[config.mk]
export PLATFORM = ihp-sg13g2
export DESIGN_NAME = mips_data_arbiter_flat
export DESIGN_NICKNAME = d
export VERILOG_FILES = /design/src/rtl/mips_data_arbiter_if.sv /design/src/rtl/mips_data_arbiter.sv /design/src/flat_wrapper.sv
export SDC_FILE = /design/constraint.sdc
export NUM_CORES = 1
export LEC_CHECK = 0
export ABC_AREA = 1
export BUFFER_PORTS_ARGS = -buffer_cell sg13g2_buf_2
export CORE_UTILIZATION = 35
export CTS_BUF_LIST = sg13g2_buf_16
export DETAILED_ROUTE_END_ITERATION = 10
export GPL_TIMING_DRIVEN = 0
export PLACE_DENSITY = 0.65
export SYNTH_ARGS = -nofsm -noshare
export SYNTH_HDL_FRONTEND = slang
export SYNTH_SLANG_ARGS = --single-unit
[constraint.sdc]
create_clock -name clk_i -period 3.45 [get_ports clk_i]
set_input_delay 0.69 -clock clk_i [delete_from_list [all_inputs] [get_ports clk_i]]
set_output_delay 0.69 -clock clk_i [all_outputs]
set_load 0.005 [all_outputs]
[src/rtl/mips_data_arbiter_if.sv]
// Bus bundle between the CPU data port, the DMA/loader port and data memory.
// The arbiter connects through the slave modport; the environment uses master.
interface mips_data_arbiter_if;
    logic [31:0] data_address;
    logic        data_write;
    logic        data_read;
    logic [31:0] data_writedata;
    logic [31:0] data_readdata;

    logic        dma_req;
    logic        dma_we;
    logic [31:0] dma_addr;
    logic [31:0] dma_wdata;
    logic        dma_gnt;
    logic [31:0] dma_rdata;
    logic        dma_rvalid;

    logic [31:0] mem_address;
    logic        mem_write;
    logic        mem_read;
    logic [31:0] mem_writedata;
    logic [31:0] mem_readdata;

    modport slave (
        input  data_address, data_write, data_read, data_writedata,
        output data_readdata,
        input  dma_req, dma_we, dma_addr, dma_wdata,
        output dma_gnt, dma_rdata, dma_rvalid,
        output mem_address, mem_write, mem_read, mem_writedata,
        input  mem_readdata
    );

    modport master (
        output data_address, data_write, data_read, data_writedata,
        input  data_readdata,
        output dma_req, dma_we, dma_addr, dma_wdata,
        input  dma_gnt, dma_rdata, dma_rvalid,
        input  mem_address, mem_write, mem_read, mem_writedata,
        output mem_readdata
    );
endinterface

[src/rtl/mips_data_arbiter.sv]
// Shares the data-memory port between the MIPS CPU and a DMA/loader.
// CPU has priority; the DMA is forced through after STARVE_MAX lost cycles.
module mips_data_arbiter #(
    parameter int unsigned STARVE_MAX = 4
) (
    input  logic        clk_i,
    input  logic        reset_i,
    input  logic        clk_enable_i,
    input  logic        cpu_active_i,
    output logic        cpu_clk_enable_o,
    output logic [31:0] stall_count_o,
    mips_data_arbiter_if.slave bus
);
    localparam logic [3:0] STARVE_LIM = 4'(STARVE_MAX);

    logic [3:0]  starve_q, starve_d;
    logic [31:0] stall_q, stall_d;
    logic [31:0] rdata_q, rdata_d;
    logic        rvalid_q, rvalid_d;

    logic cpu_req;
    logic xfer_en;
    logic dma_gnt;
    logic cpu_gnt;

    always_comb begin
        cpu_req = cpu_active_i & (bus.data_read | bus.data_write);
        xfer_en = clk_enable_i & ~reset_i;
        // Once the DMA has lost STARVE_MAX cycles in a row it wins the next contention.
        dma_gnt = xfer_en & bus.dma_req & (~cpu_req | (starve_q == STARVE_LIM));
        cpu_gnt = xfer_en & cpu_req & ~dma_gnt;
    end

    always_comb begin
        bus.mem_address   = 32'd0;
        bus.mem_writedata = 32'd0;
        bus.mem_write     = 1'b0;
        bus.mem_read      = 1'b0;
        if (dma_gnt) begin
            bus.mem_address   = bus.dma_addr;
            bus.mem_writedata = bus.dma_wdata;
            bus.mem_write     = bus.dma_we;
            bus.mem_read      = ~bus.dma_we;
        end else if (cpu_gnt) begin
            bus.mem_address   = bus.data_address;
            bus.mem_writedata = bus.data_writedata;
            bus.mem_write     = bus.data_write;
            bus.mem_read      = bus.data_read & ~bus.data_write;
        end
    end

    always_comb begin
        bus.data_readdata = bus.mem_readdata;
        bus.dma_gnt       = dma_gnt;
        bus.dma_rdata     = rdata_q;
        bus.dma_rvalid    = rvalid_q;
        cpu_clk_enable_o  = xfer_en & ~(cpu_req & dma_gnt);
        stall_count_o     = stall_q;
    end

    always_comb begin
        starve_d = starve_q;
        stall_d  = stall_q;
        rdata_d  = rdata_q;
        rvalid_d = 1'b0;
        if (clk_enable_i) begin
            if (dma_gnt || !bus.dma_req) begin
                starve_d = 4'd0;
            end else if (starve_q < STARVE_LIM) begin
                starve_d = starve_q + 4'd1;
            end
            if (cpu_req && dma_gnt) begin
                stall_d = stall_q + 32'd1;
            end
            if (dma_gnt && !bus.dma_we) begin
                rdata_d  = bus.mem_readdata;
                rvalid_d = 1'b1;
            end
        end
    end

    always_ff @(posedge clk_i) begin
        if (reset_i) begin
            starve_q <= 4'd0;
            stall_q  <= 32'd0;
            rdata_q  <= 32'd0;
            rvalid_q <= 1'b0;
        end else begin
            starve_q <= starve_d;
            stall_q  <= stall_d;
            rdata_q  <= rdata_d;
            rvalid_q <= rvalid_d;
        end
    end
endmodule

[src/flat_wrapper.sv]
// flat-port wrapper written by rule: the top's interface ports become plain ports
module mips_data_arbiter_flat 
#(
    parameter int unsigned STARVE_MAX = 4
)
  (clk_i, reset_i, clk_enable_i, cpu_active_i, cpu_clk_enable_o, stall_count_o, bus_data_address, bus_data_write, bus_data_read, bus_data_writedata, bus_data_readdata, bus_dma_req, bus_dma_we, bus_dma_addr, bus_dma_wdata, bus_dma_gnt, bus_dma_rdata, bus_dma_rvalid, bus_mem_address, bus_mem_write, bus_mem_read, bus_mem_writedata, bus_mem_readdata);
  mips_data_arbiter_if bus_i ();
  input  logic clk_i;
  input  logic reset_i;
  input  logic clk_enable_i;
  input  logic cpu_active_i;
  output logic cpu_clk_enable_o;
  output logic [31:0] stall_count_o;
  input wire logic [$bits(bus_i.data_address)-1:0] bus_data_address;
  input wire logic [$bits(bus_i.data_write)-1:0] bus_data_write;
  input wire logic [$bits(bus_i.data_read)-1:0] bus_data_read;
  input wire logic [$bits(bus_i.data_writedata)-1:0] bus_data_writedata;
  output wire logic [$bits(bus_i.data_readdata)-1:0] bus_data_readdata;
  input wire logic [$bits(bus_i.dma_req)-1:0] bus_dma_req;
  input wire logic [$bits(bus_i.dma_we)-1:0] bus_dma_we;
  input wire logic [$bits(bus_i.dma_addr)-1:0] bus_dma_addr;
  input wire logic [$bits(bus_i.dma_wdata)-1:0] bus_dma_wdata;
  output wire logic [$bits(bus_i.dma_gnt)-1:0] bus_dma_gnt;
  output wire logic [$bits(bus_i.dma_rdata)-1:0] bus_dma_rdata;
  output wire logic [$bits(bus_i.dma_rvalid)-1:0] bus_dma_rvalid;
  output wire logic [$bits(bus_i.mem_address)-1:0] bus_mem_address;
  output wire logic [$bits(bus_i.mem_write)-1:0] bus_mem_write;
  output wire logic [$bits(bus_i.mem_read)-1:0] bus_mem_read;
  output wire logic [$bits(bus_i.mem_writedata)-1:0] bus_mem_writedata;
  input wire logic [$bits(bus_i.mem_readdata)-1:0] bus_mem_readdata;
  assign bus_i.data_address = bus_data_address;
  assign bus_i.data_write = bus_data_write;
  assign bus_i.data_read = bus_data_read;
  assign bus_i.data_writedata = bus_data_writedata;
  assign bus_data_readdata = bus_i.data_readdata;
  assign bus_i.dma_req = bus_dma_req;
  assign bus_i.dma_we = bus_dma_we;
  assign bus_i.dma_addr = bus_dma_addr;
  assign bus_i.dma_wdata = bus_dma_wdata;
  assign bus_dma_gnt = bus_i.dma_gnt;
  assign bus_dma_rdata = bus_i.dma_rdata;
  assign bus_dma_rvalid = bus_i.dma_rvalid;
  assign bus_mem_address = bus_i.mem_address;
  assign bus_mem_write = bus_i.mem_write;
  assign bus_mem_read = bus_i.mem_read;
  assign bus_mem_writedata = bus_i.mem_writedata;
  assign bus_i.mem_readdata = bus_mem_readdata;
  mips_data_arbiter #(.STARVE_MAX(STARVE_MAX)) u_core (.clk_i(clk_i), .reset_i(reset_i), .clk_enable_i(clk_enable_i), .cpu_active_i(cpu_active_i), .cpu_clk_enable_o(cpu_clk_enable_o), .stall_count_o(stall_count_o), .bus(bus_i));
endmodule
### Word level (Yosys, flattened, before mapping)

Cells that the tools add are included.

* flip-flop bits (word level): 69
* input bits: 168
* output and inout bits: 165
* word-level logic and storage cells: 47

* add/subtract/negate cells: 2
* order comparisons: 1
* equal/unequal tests: 1
* multiplexer cells: 11
* bitwise gates (word level): 18
* reduce and logical (&&, ||, !) cells: 10

Operator list (number)
* $mux 32: 4
* $add 32x1->32 const B: 1
* $and 1x1->1: 9
* $mux 4: 2
* $not 1->1: 7
* $reduce_and 2->1: 3
* $mux 1: 5
* $add 4x1->4 const B: 1
* $eq 4x3->1 const B: 1
* $lt 4x3->1 const B: 1
* $logic_and 1x1->1: 2
* $logic_not 1->1: 2
* $or 1x1->1: 2
* $reduce_bool 2->1: 1
* $reduce_or 2->1: 1
* $logic_or 1x1->1: 1

### Longest topological paths before layout

Gate-level depths: netlist of run 1.

* depth after elaboration: 9
* mapped depth: 12
* mapped depth without buffers: 12

### Least setup slack after synthesis of run 1

No wires, ideal clock.

* path type: input to output
* from: input port bus_data_read
* to: output port bus_mem_read
* arrival time: 1.612 ns
* data required time: 2.760 ns
* path slack: 1.148 ns
* cell stages on the path: 10
* buffers on the path: 3
* cell sequence: nor2_1 nor2b_1 inv_1 o21ai_1 nor2b_1 buf_1 nor2b_1 buf_1 buf_1 nand2b_1

* word-level cells in the longest chain between the ends: 9
* elaborated cells on any way between the ends: 11
* classes of those cells: 2 x mux; 9 x bitwise

Ends and longest elaborated chain
* start: declaration: line flat_wrapper.sv:16 `input wire logic [$bits(bus_i.data_read)-1:0] bus_data_read;`
* $or 1x1->1: line mips_data_arbiter.sv:27 `cpu_req = cpu_active_i & (bus.data_read | bus.data_write);`
* $and 1x1->1: line mips_data_arbiter.sv:27
* $not 1->1: line mips_data_arbiter.sv:30 `dma_gnt = xfer_en & bus.dma_req & (~cpu_req | (starve_q == STARVE_LIM));`
* $or 1x1->1: line mips_data_arbiter.sv:30
* $and 1x1->1: line mips_data_arbiter.sv:30
* $not 1->1: line mips_data_arbiter.sv:31 `cpu_gnt = xfer_en & cpu_req & ~dma_gnt;`
* $and 1x1->1: line mips_data_arbiter.sv:31
* $mux 1: line mips_data_arbiter.sv:44 `end else if (cpu_gnt) begin`
* $mux 1 (*): line mips_data_arbiter.sv:39 `if (dma_gnt) begin`
* end: declaration: line flat_wrapper.sv:28 `output wire logic [$bits(bus_i.mem_read)-1:0] bus_mem_read;`

Mark *: on every way between the ends. The rest lies on a longest branch, timed or not.

### Final worst setup path of run 1

* from: input port reset_i
* to: output port bus_mem_read

* word-level cells in the longest chain between the ends: 8
* elaborated cells on any way between the ends: 9
* classes of those cells: 2 x mux; 7 x bitwise

Ends and longest elaborated chain
* start: declaration: line flat_wrapper.sv:9 `input logic reset_i;`
* $not 1->1 (*): line mips_data_arbiter.sv:28 `xfer_en = clk_enable_i & ~reset_i;`
* $and 1x1->1 (*): line mips_data_arbiter.sv:28
* $and 1x1->1 (2 in series): line mips_data_arbiter.sv:30
* $not 1->1: line mips_data_arbiter.sv:31
* $and 1x1->1: line mips_data_arbiter.sv:31
* $mux 1: line mips_data_arbiter.sv:44
* $mux 1 (*): line mips_data_arbiter.sv:39

Marked as above.

==> flow_summary.json, run 1 <==
{
  "grt_pass1_wl_mm": 36.89,
  "rsz0062_at_grt": "false",
  "antenna_found_initial": 0,
  "place_congestion": 0.6668,
  "die_w_um": 181.9,
  "cp_top_family": "buffers and inverters",
  "critPathLaunchType": "input pin",
  "finalClockSkew_ns": 0.002880,
  "areaGrowthSynthToFinish_pct": 59.95,
  "grt_overflow": 0,
  "ir_drop_uv": 4897,
  "drive_gt1_share_pct": 33.80,
  "worst_slack_ns": 0.4045,
  "drt_first_pass_iters": 4,
  "die_y_um": 181.9,
  "final-instance-count-excl-fill": 1065,
  "register_area_um2": 3380,
  "tns_ns": 0,
  "p_per_area_nw_per_um2": 190.9,
  "hpwl_mm": 22.24,
  "p_leak_uw": 0.6259,
  "cts_tree": "done",
  "cts_buffers": 17,
  "post_cts.repair.setup_buffers": 0,
  "drc": 0,
  "worst-setup-path-type": "input pin to output port",
  "clk_pin_slew_ns": 0.02,
  "die_area_um2": 33100,
  "drv_cap": 0,
  "drv_slew": 0,
  "violations": "max-fanout violations",
  "finalCritPeriodShare_pct": 88.28,
  "grt_use_total_pct": 10.08,
  "status": "finished with violations",
  "required_ns": 2.76,
  "ys_seq_area_share_pct": 44.73,
  "core_area_um2": 21030,
  "htreeDepth": 4,
  "cp_slowest_cell": "nor2b_1",
  "tightest_slew_ns": 0.3191,
  "multi_input_area_um2": 2954,
  "max_slew_margin_pct": 87.27,
  "grt_pass1_vias": 5063,
  "drtIter0Drc": 220,
  "crit_top_cell": "buf_1",
  "endpoint_kind": "output port",
  "ctsResizeCount": 0,
  "ant_nets": 0,
  "root_buffer": "buf_16",
  "ys_ff_latch": 69,
  "clock.fmax_ghz": 0.3284,
  "syn_area_um2": 7557,
  "fin_nets": 1224,
  "ios": 333,
  "synth_area_leaders": "dfrbpq_1 45%, o21ai_1 12%, inv_1 9.5%, nand2_1 8.1%, buf_1 6.0%",
  "hold_violations": 0,
  "fillers": 1265,
  "cts_buffer_depth": 2,
  "postCtsHoldBufs": 0,
  "initial_utilization_pct": 35.94,
  "setup_violations": 0,
  "vias": 4963,
  "critPathMaxStageDelay_ns": 0.21,
  "yosys.area.top_type": "dfrbpq_1",
  "syn_avg_cell_area_um2": 12.39,
  "clock_sinks": 69,
  "num_antenna_cells": 0,
  "num_tap_cells": 0,
  "path_cells": "buf_8, buf_1, nor2_2, nor2b_1, buf_1, nor2b_1, buf_1, buf_1, buf_1, buf_1, nand2b_1, buf_2",
  "arrival_ns": 2.36,
  "cp_num_buf_inv": 8,
  "ys_types": 23,
  "viasPerCell": 4.660,
  "pre_cts_slack_ns": 0.3045,
  "grt_max_degree": 17,
  "crit_fanout": 8,
  "wire_per_inst_um": 23.86,
  "period_minus_slack_ns": 3.046,
  "dp.cells": 1037,
  "drv_fanout": 1,
  "wl_mm": 25.41,
  "hold_path_class": "register to register",
  "synth_cells": 610,
  "yosys.area.top_type_share_pct": 44.73,
  "insertion_delay_ns": 0.21,
  "port-buffer-count": 331,
  "placementRows": 38,
  "ys_warn_count": 1
}
state kept, by name, indices dropped and copies added (netlist names):
| register | count |
|---|---|
| u_core.bus.dma_rdata | 32 |
| u_core.bus.dma_rvalid | 1 |
| u_core.stall_count_o | 32 |
| u_core.starve_q | 4 |
final cells by class:
type                       instances  share of cell area, %
buffer                            64                  3.993
clock buffer                      17                  6.379
clock inverter                    11                 0.4953
inverter                         134                  6.064
multi-input combinational        342                  24.44
sequential                        69                  27.96
tie                               69                  4.143
timing repair buffer             359                  26.52
synthesized netlist by cell type:
cell      instances
a21oi_1          38
and2_1            2
and3_1            2
buf_1            62
buf_2             1
buf_8             1
dfrbpq_1         69
inv_1           132
inv_2             2
nand2_1          84
nand2b_1          3
nand3_1          10
nand4_1           8
nor2_1           40
nor2_2            3
nor2b_1          13
nor3_1           31
nor3_2            4
nor4_1            1
nor4_2            1
o21ai_1         101
tiehi             1
xnor2_1           1
stage by stage:
step | area [µm²] | power, µW | hold slack (ns) | utilization, %
2_1_floorplan | 8050 | 1181 | 0.2732 | -
3_3_place_gp | 11050 | 1306 | 0.2935 | 52.56
3_5_place_dp | 11260 | 1313 | 0.2965 | 53.53
4_1_cts | 12090 | 2326 | 0.3036 | 57.48
5_1_grt | 12090 | 2380 | 0.3150 | 57.48
6_report | 12090 | 2308 | 0.2981 | 57.48
metal layers:
layer / wire length (µm) / up-vias / part of all wire, % / track usage (%)
Metal1: - / 2759 / - / -
Metal2: 12210 / 2137 / 48 / 22.83
Metal3: 12640 / 67 / 50 / 17.65
Metal4: 553 / 0 / 2.2 / 0.3533
Metal5: 0 / - / 0 / 0
cell families after synthesis:
group           Yosys count  share of synthesized area (%)
simple gates            202                          22.21
buf+inv                 198                          16.09
compound gates          139                          16.69
flops                    69                          44.73
xor+xnor                  1                         0.1921
other cells               1                        0.09604
worst paths after layout:
path | slack (ns) | start | cells after the start | endpoint
setup / recovery | 0.40 | reset_i | 12 | bus_mem_read
hold / removal | 0.30 | u_core.stall_count_o[31] | 2 | u_core.stall_count_o[31]
setup reg to reg | 1.61 | u_core.starve_q[0] | 13 | u_core.bus.dma_rdata[26]
hold reg to reg | 0.30 | u_core.stall_count_o[31] | 2 | u_core.stall_count_o[31]
report_power, final:
group / switching [µW] / total (µW) / internal [µW]
Sequential: 3.83 / 1100 / 1100
Combinational: 98.5 / 203 / 104
Clock: 282 / 1000 / 719
Total: 384 / 2310 / 1920
worst min-delay path: cells and delay by family (launching register included):
family | cells | cell delay [ns]
AO/OA/AOI/OAI | 1 | 0.05
flip-flops | 1 | 0.18
AND/OR/NAND/NOR | 1 | 0.04
cell usage in the layout, fill, tap and decap left out, types with 2 or more instances in the layout:
cell	instances
buf_2	332
nand3_1	10
tiehi	69
nor3_1	31
o21ai_1	101
nor3_2	4
inv_1	143
nor2_1	40
nor2_2	3
nand2_1	84
and3_1	2
nand2b_1	3
nor2b_1	13
a21oi_1	38
inv_2	2
nand4_1	8
dfrbpq_1	69
buf_1	90
buf_16	17
and2_1	2
No activity file was read; power rests on OpenSTA's default activity.
==> run 2, diff against run 1 <==
--- a/config.mk
+++ b/config.mk
@@ -11,6 +11,7 @@
 export CTS_BUF_LIST = sg13g2_buf_16
 export DETAILED_ROUTE_END_ITERATION = 10
 export GPL_TIMING_DRIVEN = 0
+export MAX_ROUTING_LAYER = Metal4
 export PLACE_DENSITY = 0.65
 export SYNTH_ARGS = -nofsm -noshare
 export SYNTH_HDL_FRONTEND = slang
==> run 2 against run 1 <==
Compared with the run above: the run still ends with max-fanout violations unresolved; sequential share of layout area is the same; first-iteration DRC count grew 23%; combinational power is essentially flat; fmax shrank 0.23%; worst setup slack lost 0.0071 ns; total power is essentially flat; critical endpoint unchanged.
==> flow_summary.json, run 2 (synthesis gave the netlist of run 1 again) <==
{
  "grt_pass1_wl_mm": 36.86,
  "port-buffer-count": 331,
  "hold_end": "u_core.stall_count_o[31]",
  "required_ns": 2.76,
  "hold_path_class": "register to register",
  "p_leak_uw": 0.6259,
  "wire_per_inst_um": 23.87,
  "clock.fmax_ghz": 0.3276,
  "crit_fanout": 8,
  "finalClockSkew_ns": 0.003863,
  "drv_fanout": 1,
  "p_per_area_nw_per_um2": 190.9,
  "drive_gt1_share_pct": 33.80,
  "startpoint": "reset_i",
  "clk_pin_slew_ns": 0.02,
  "antenna_found_initial": 0,
  "critPathLaunchType": "input pin",
  "insertion_delay_ns": 0.21,
  "status": "finished with violations",
  "period_minus_slack_ns": 3.053,
  "initial_utilization_pct": 35.94,
  "num_tap_cells": 0,
  "min-delay-start": "u_core.stall_count_o[31]",
  "drv_slew": 0,
  "drc": 0,
  "core_area_um2": 21030,
  "cts_buffers": 17,
  "hold-worst-slack_ns": 0.2981,
  "reg2reg_depth": 13,
  "tns_ns": 0,
  "drtIter0Drc": 271,
  "vias": 4961,
  "setup_violations": 0,
  "endpoint_kind": "output port",
  "drt_first_pass_iters": 4,
  "ant_nets": 0,
  "ir_drop_uv": 4875,
  "place_congestion": 0.8484,
  "post_cts.repair.setup_buffers": 0,
  "htreeDepth": 4,
  "violations": "max-fanout violations",
  "reg2reg_to": "u_core.bus.dma_rdata[26]",
  "die_w_um": 181.9,
  "grt_max_degree": 17,
  "cts_tree": "done",
  "max_slew_margin_pct": 87.27,
  "whs_path_depth": 2,
  "dp.cells": 1037,
  "areaGrowthSynthToFinish_pct": 59.95,
  "grt_overflow": 0,
  "rrSetupSlack_ns": 1.60,
  "num_antenna_cells": 0,
  "final-instance-count-excl-fill": 1065,
  "ctsResizeCount": 0,
  "die_y_um": 181.9,
  "fin_nets": 1224,
  "die_area_um2": 33100,
  "cts_buffer_depth": 2,
  "rsz0062_at_grt": "false",
  "drv_cap": 0,
  "placementRows": 38,
  "grt_use_total_pct": 13.95,
  "hold_violations": 0,
  "postCtsHoldBufs": 0,
  "grt_pass1_vias": 5109,
  "clock_sinks": 69,
  "finalCritPeriodShare_pct": 88.48,
  "final_cell_mix": "332 x buf_2, 143 x inv_1, 101 x o21ai_1",
  "reg2reg_from": "u_core.starve_q[0]",
  "wl_mm": 25.42,
  "arrival_ns": 2.36,
  "hpwl_mm": 22.24,
  "worst-setup-path-type": "input pin to output port",
  "layout_commonest_cell": "buf_2",
  "ios": 333,
  "root_buffer": "buf_16",
  "tightest_slew_ns": 0.3192,
  "viasPerCell": 4.658
}
==> run 2: cell counts in the layout (fill, tap and decap cells not counted) <==
Identical to the previous run, type by type.
==> run 2: how the worst max path moves through the flow <==
stage	end	slack [ns]	depth (start not counted)
after floorplan	bus_mem_read	1.15	10
after global placement	bus_mem_read	0.59	12
after detailed placement	bus_mem_read	0.30	12
after CTS	bus_mem_read	0.29	12
after global routing	bus_mem_read	0.15	12
final	bus_mem_read	0.40	12
==> run 2: area by class of cell <==
cell class,instances,area [µm²]
clock inverters,11,59.88
inverters,134,733.0
fillers,1265,8941
tie cells,69,500.8
flip-flops and latches,69,3380
plain buffers,64,482.6
clock buffers,17,771.1
repair buffers,359,3206
multi-input cells,342,2954
==> run 2: worst max-delay path, stage by stage <==
cell      delay (ns)
buf_8           0.06
buf_1           0.15
nor2_2          0.13
nor2b_1         0.12
buf_1           0.13
nor2b_1         0.22
buf_1           0.15
buf_1           0.20
buf_1           0.14
buf_1           0.19
nand2b_1        0.11
buf_2           0.09
==> run 2: power by group <==
group | switching [µW] | total (µW) | internal, µW
sequential | 3.80 | 1100 | 1100
combinational | 98.5 | 203 | 104
clock | 281 | 1000 | 719
total | 384 | 2310 | 1920
==> run 2: layer usage <==
metal	track usage (%)	routed length, µm	up-vias
Metal1	-	-	2756
Metal2	22.70	12360	2136
Metal3	17.67	12640	69
Metal4	0.3533	422	0
Metal5	-	0	-
==> run 2: metrics by stage <==
step,setup slack [ns],power [µW],cell area (µm²),utilization [%]
2_1_floorplan,1.148,1181,8050,-
3_3_place_gp,0.5932,1306,11050,52.56
3_5_place_dp,0.3045,1313,11260,53.53
4_1_cts,0.2946,2326,12090,57.48
5_1_grt,0.1505,2378,12090,57.48
6_report,0.3974,2307,12090,57.48
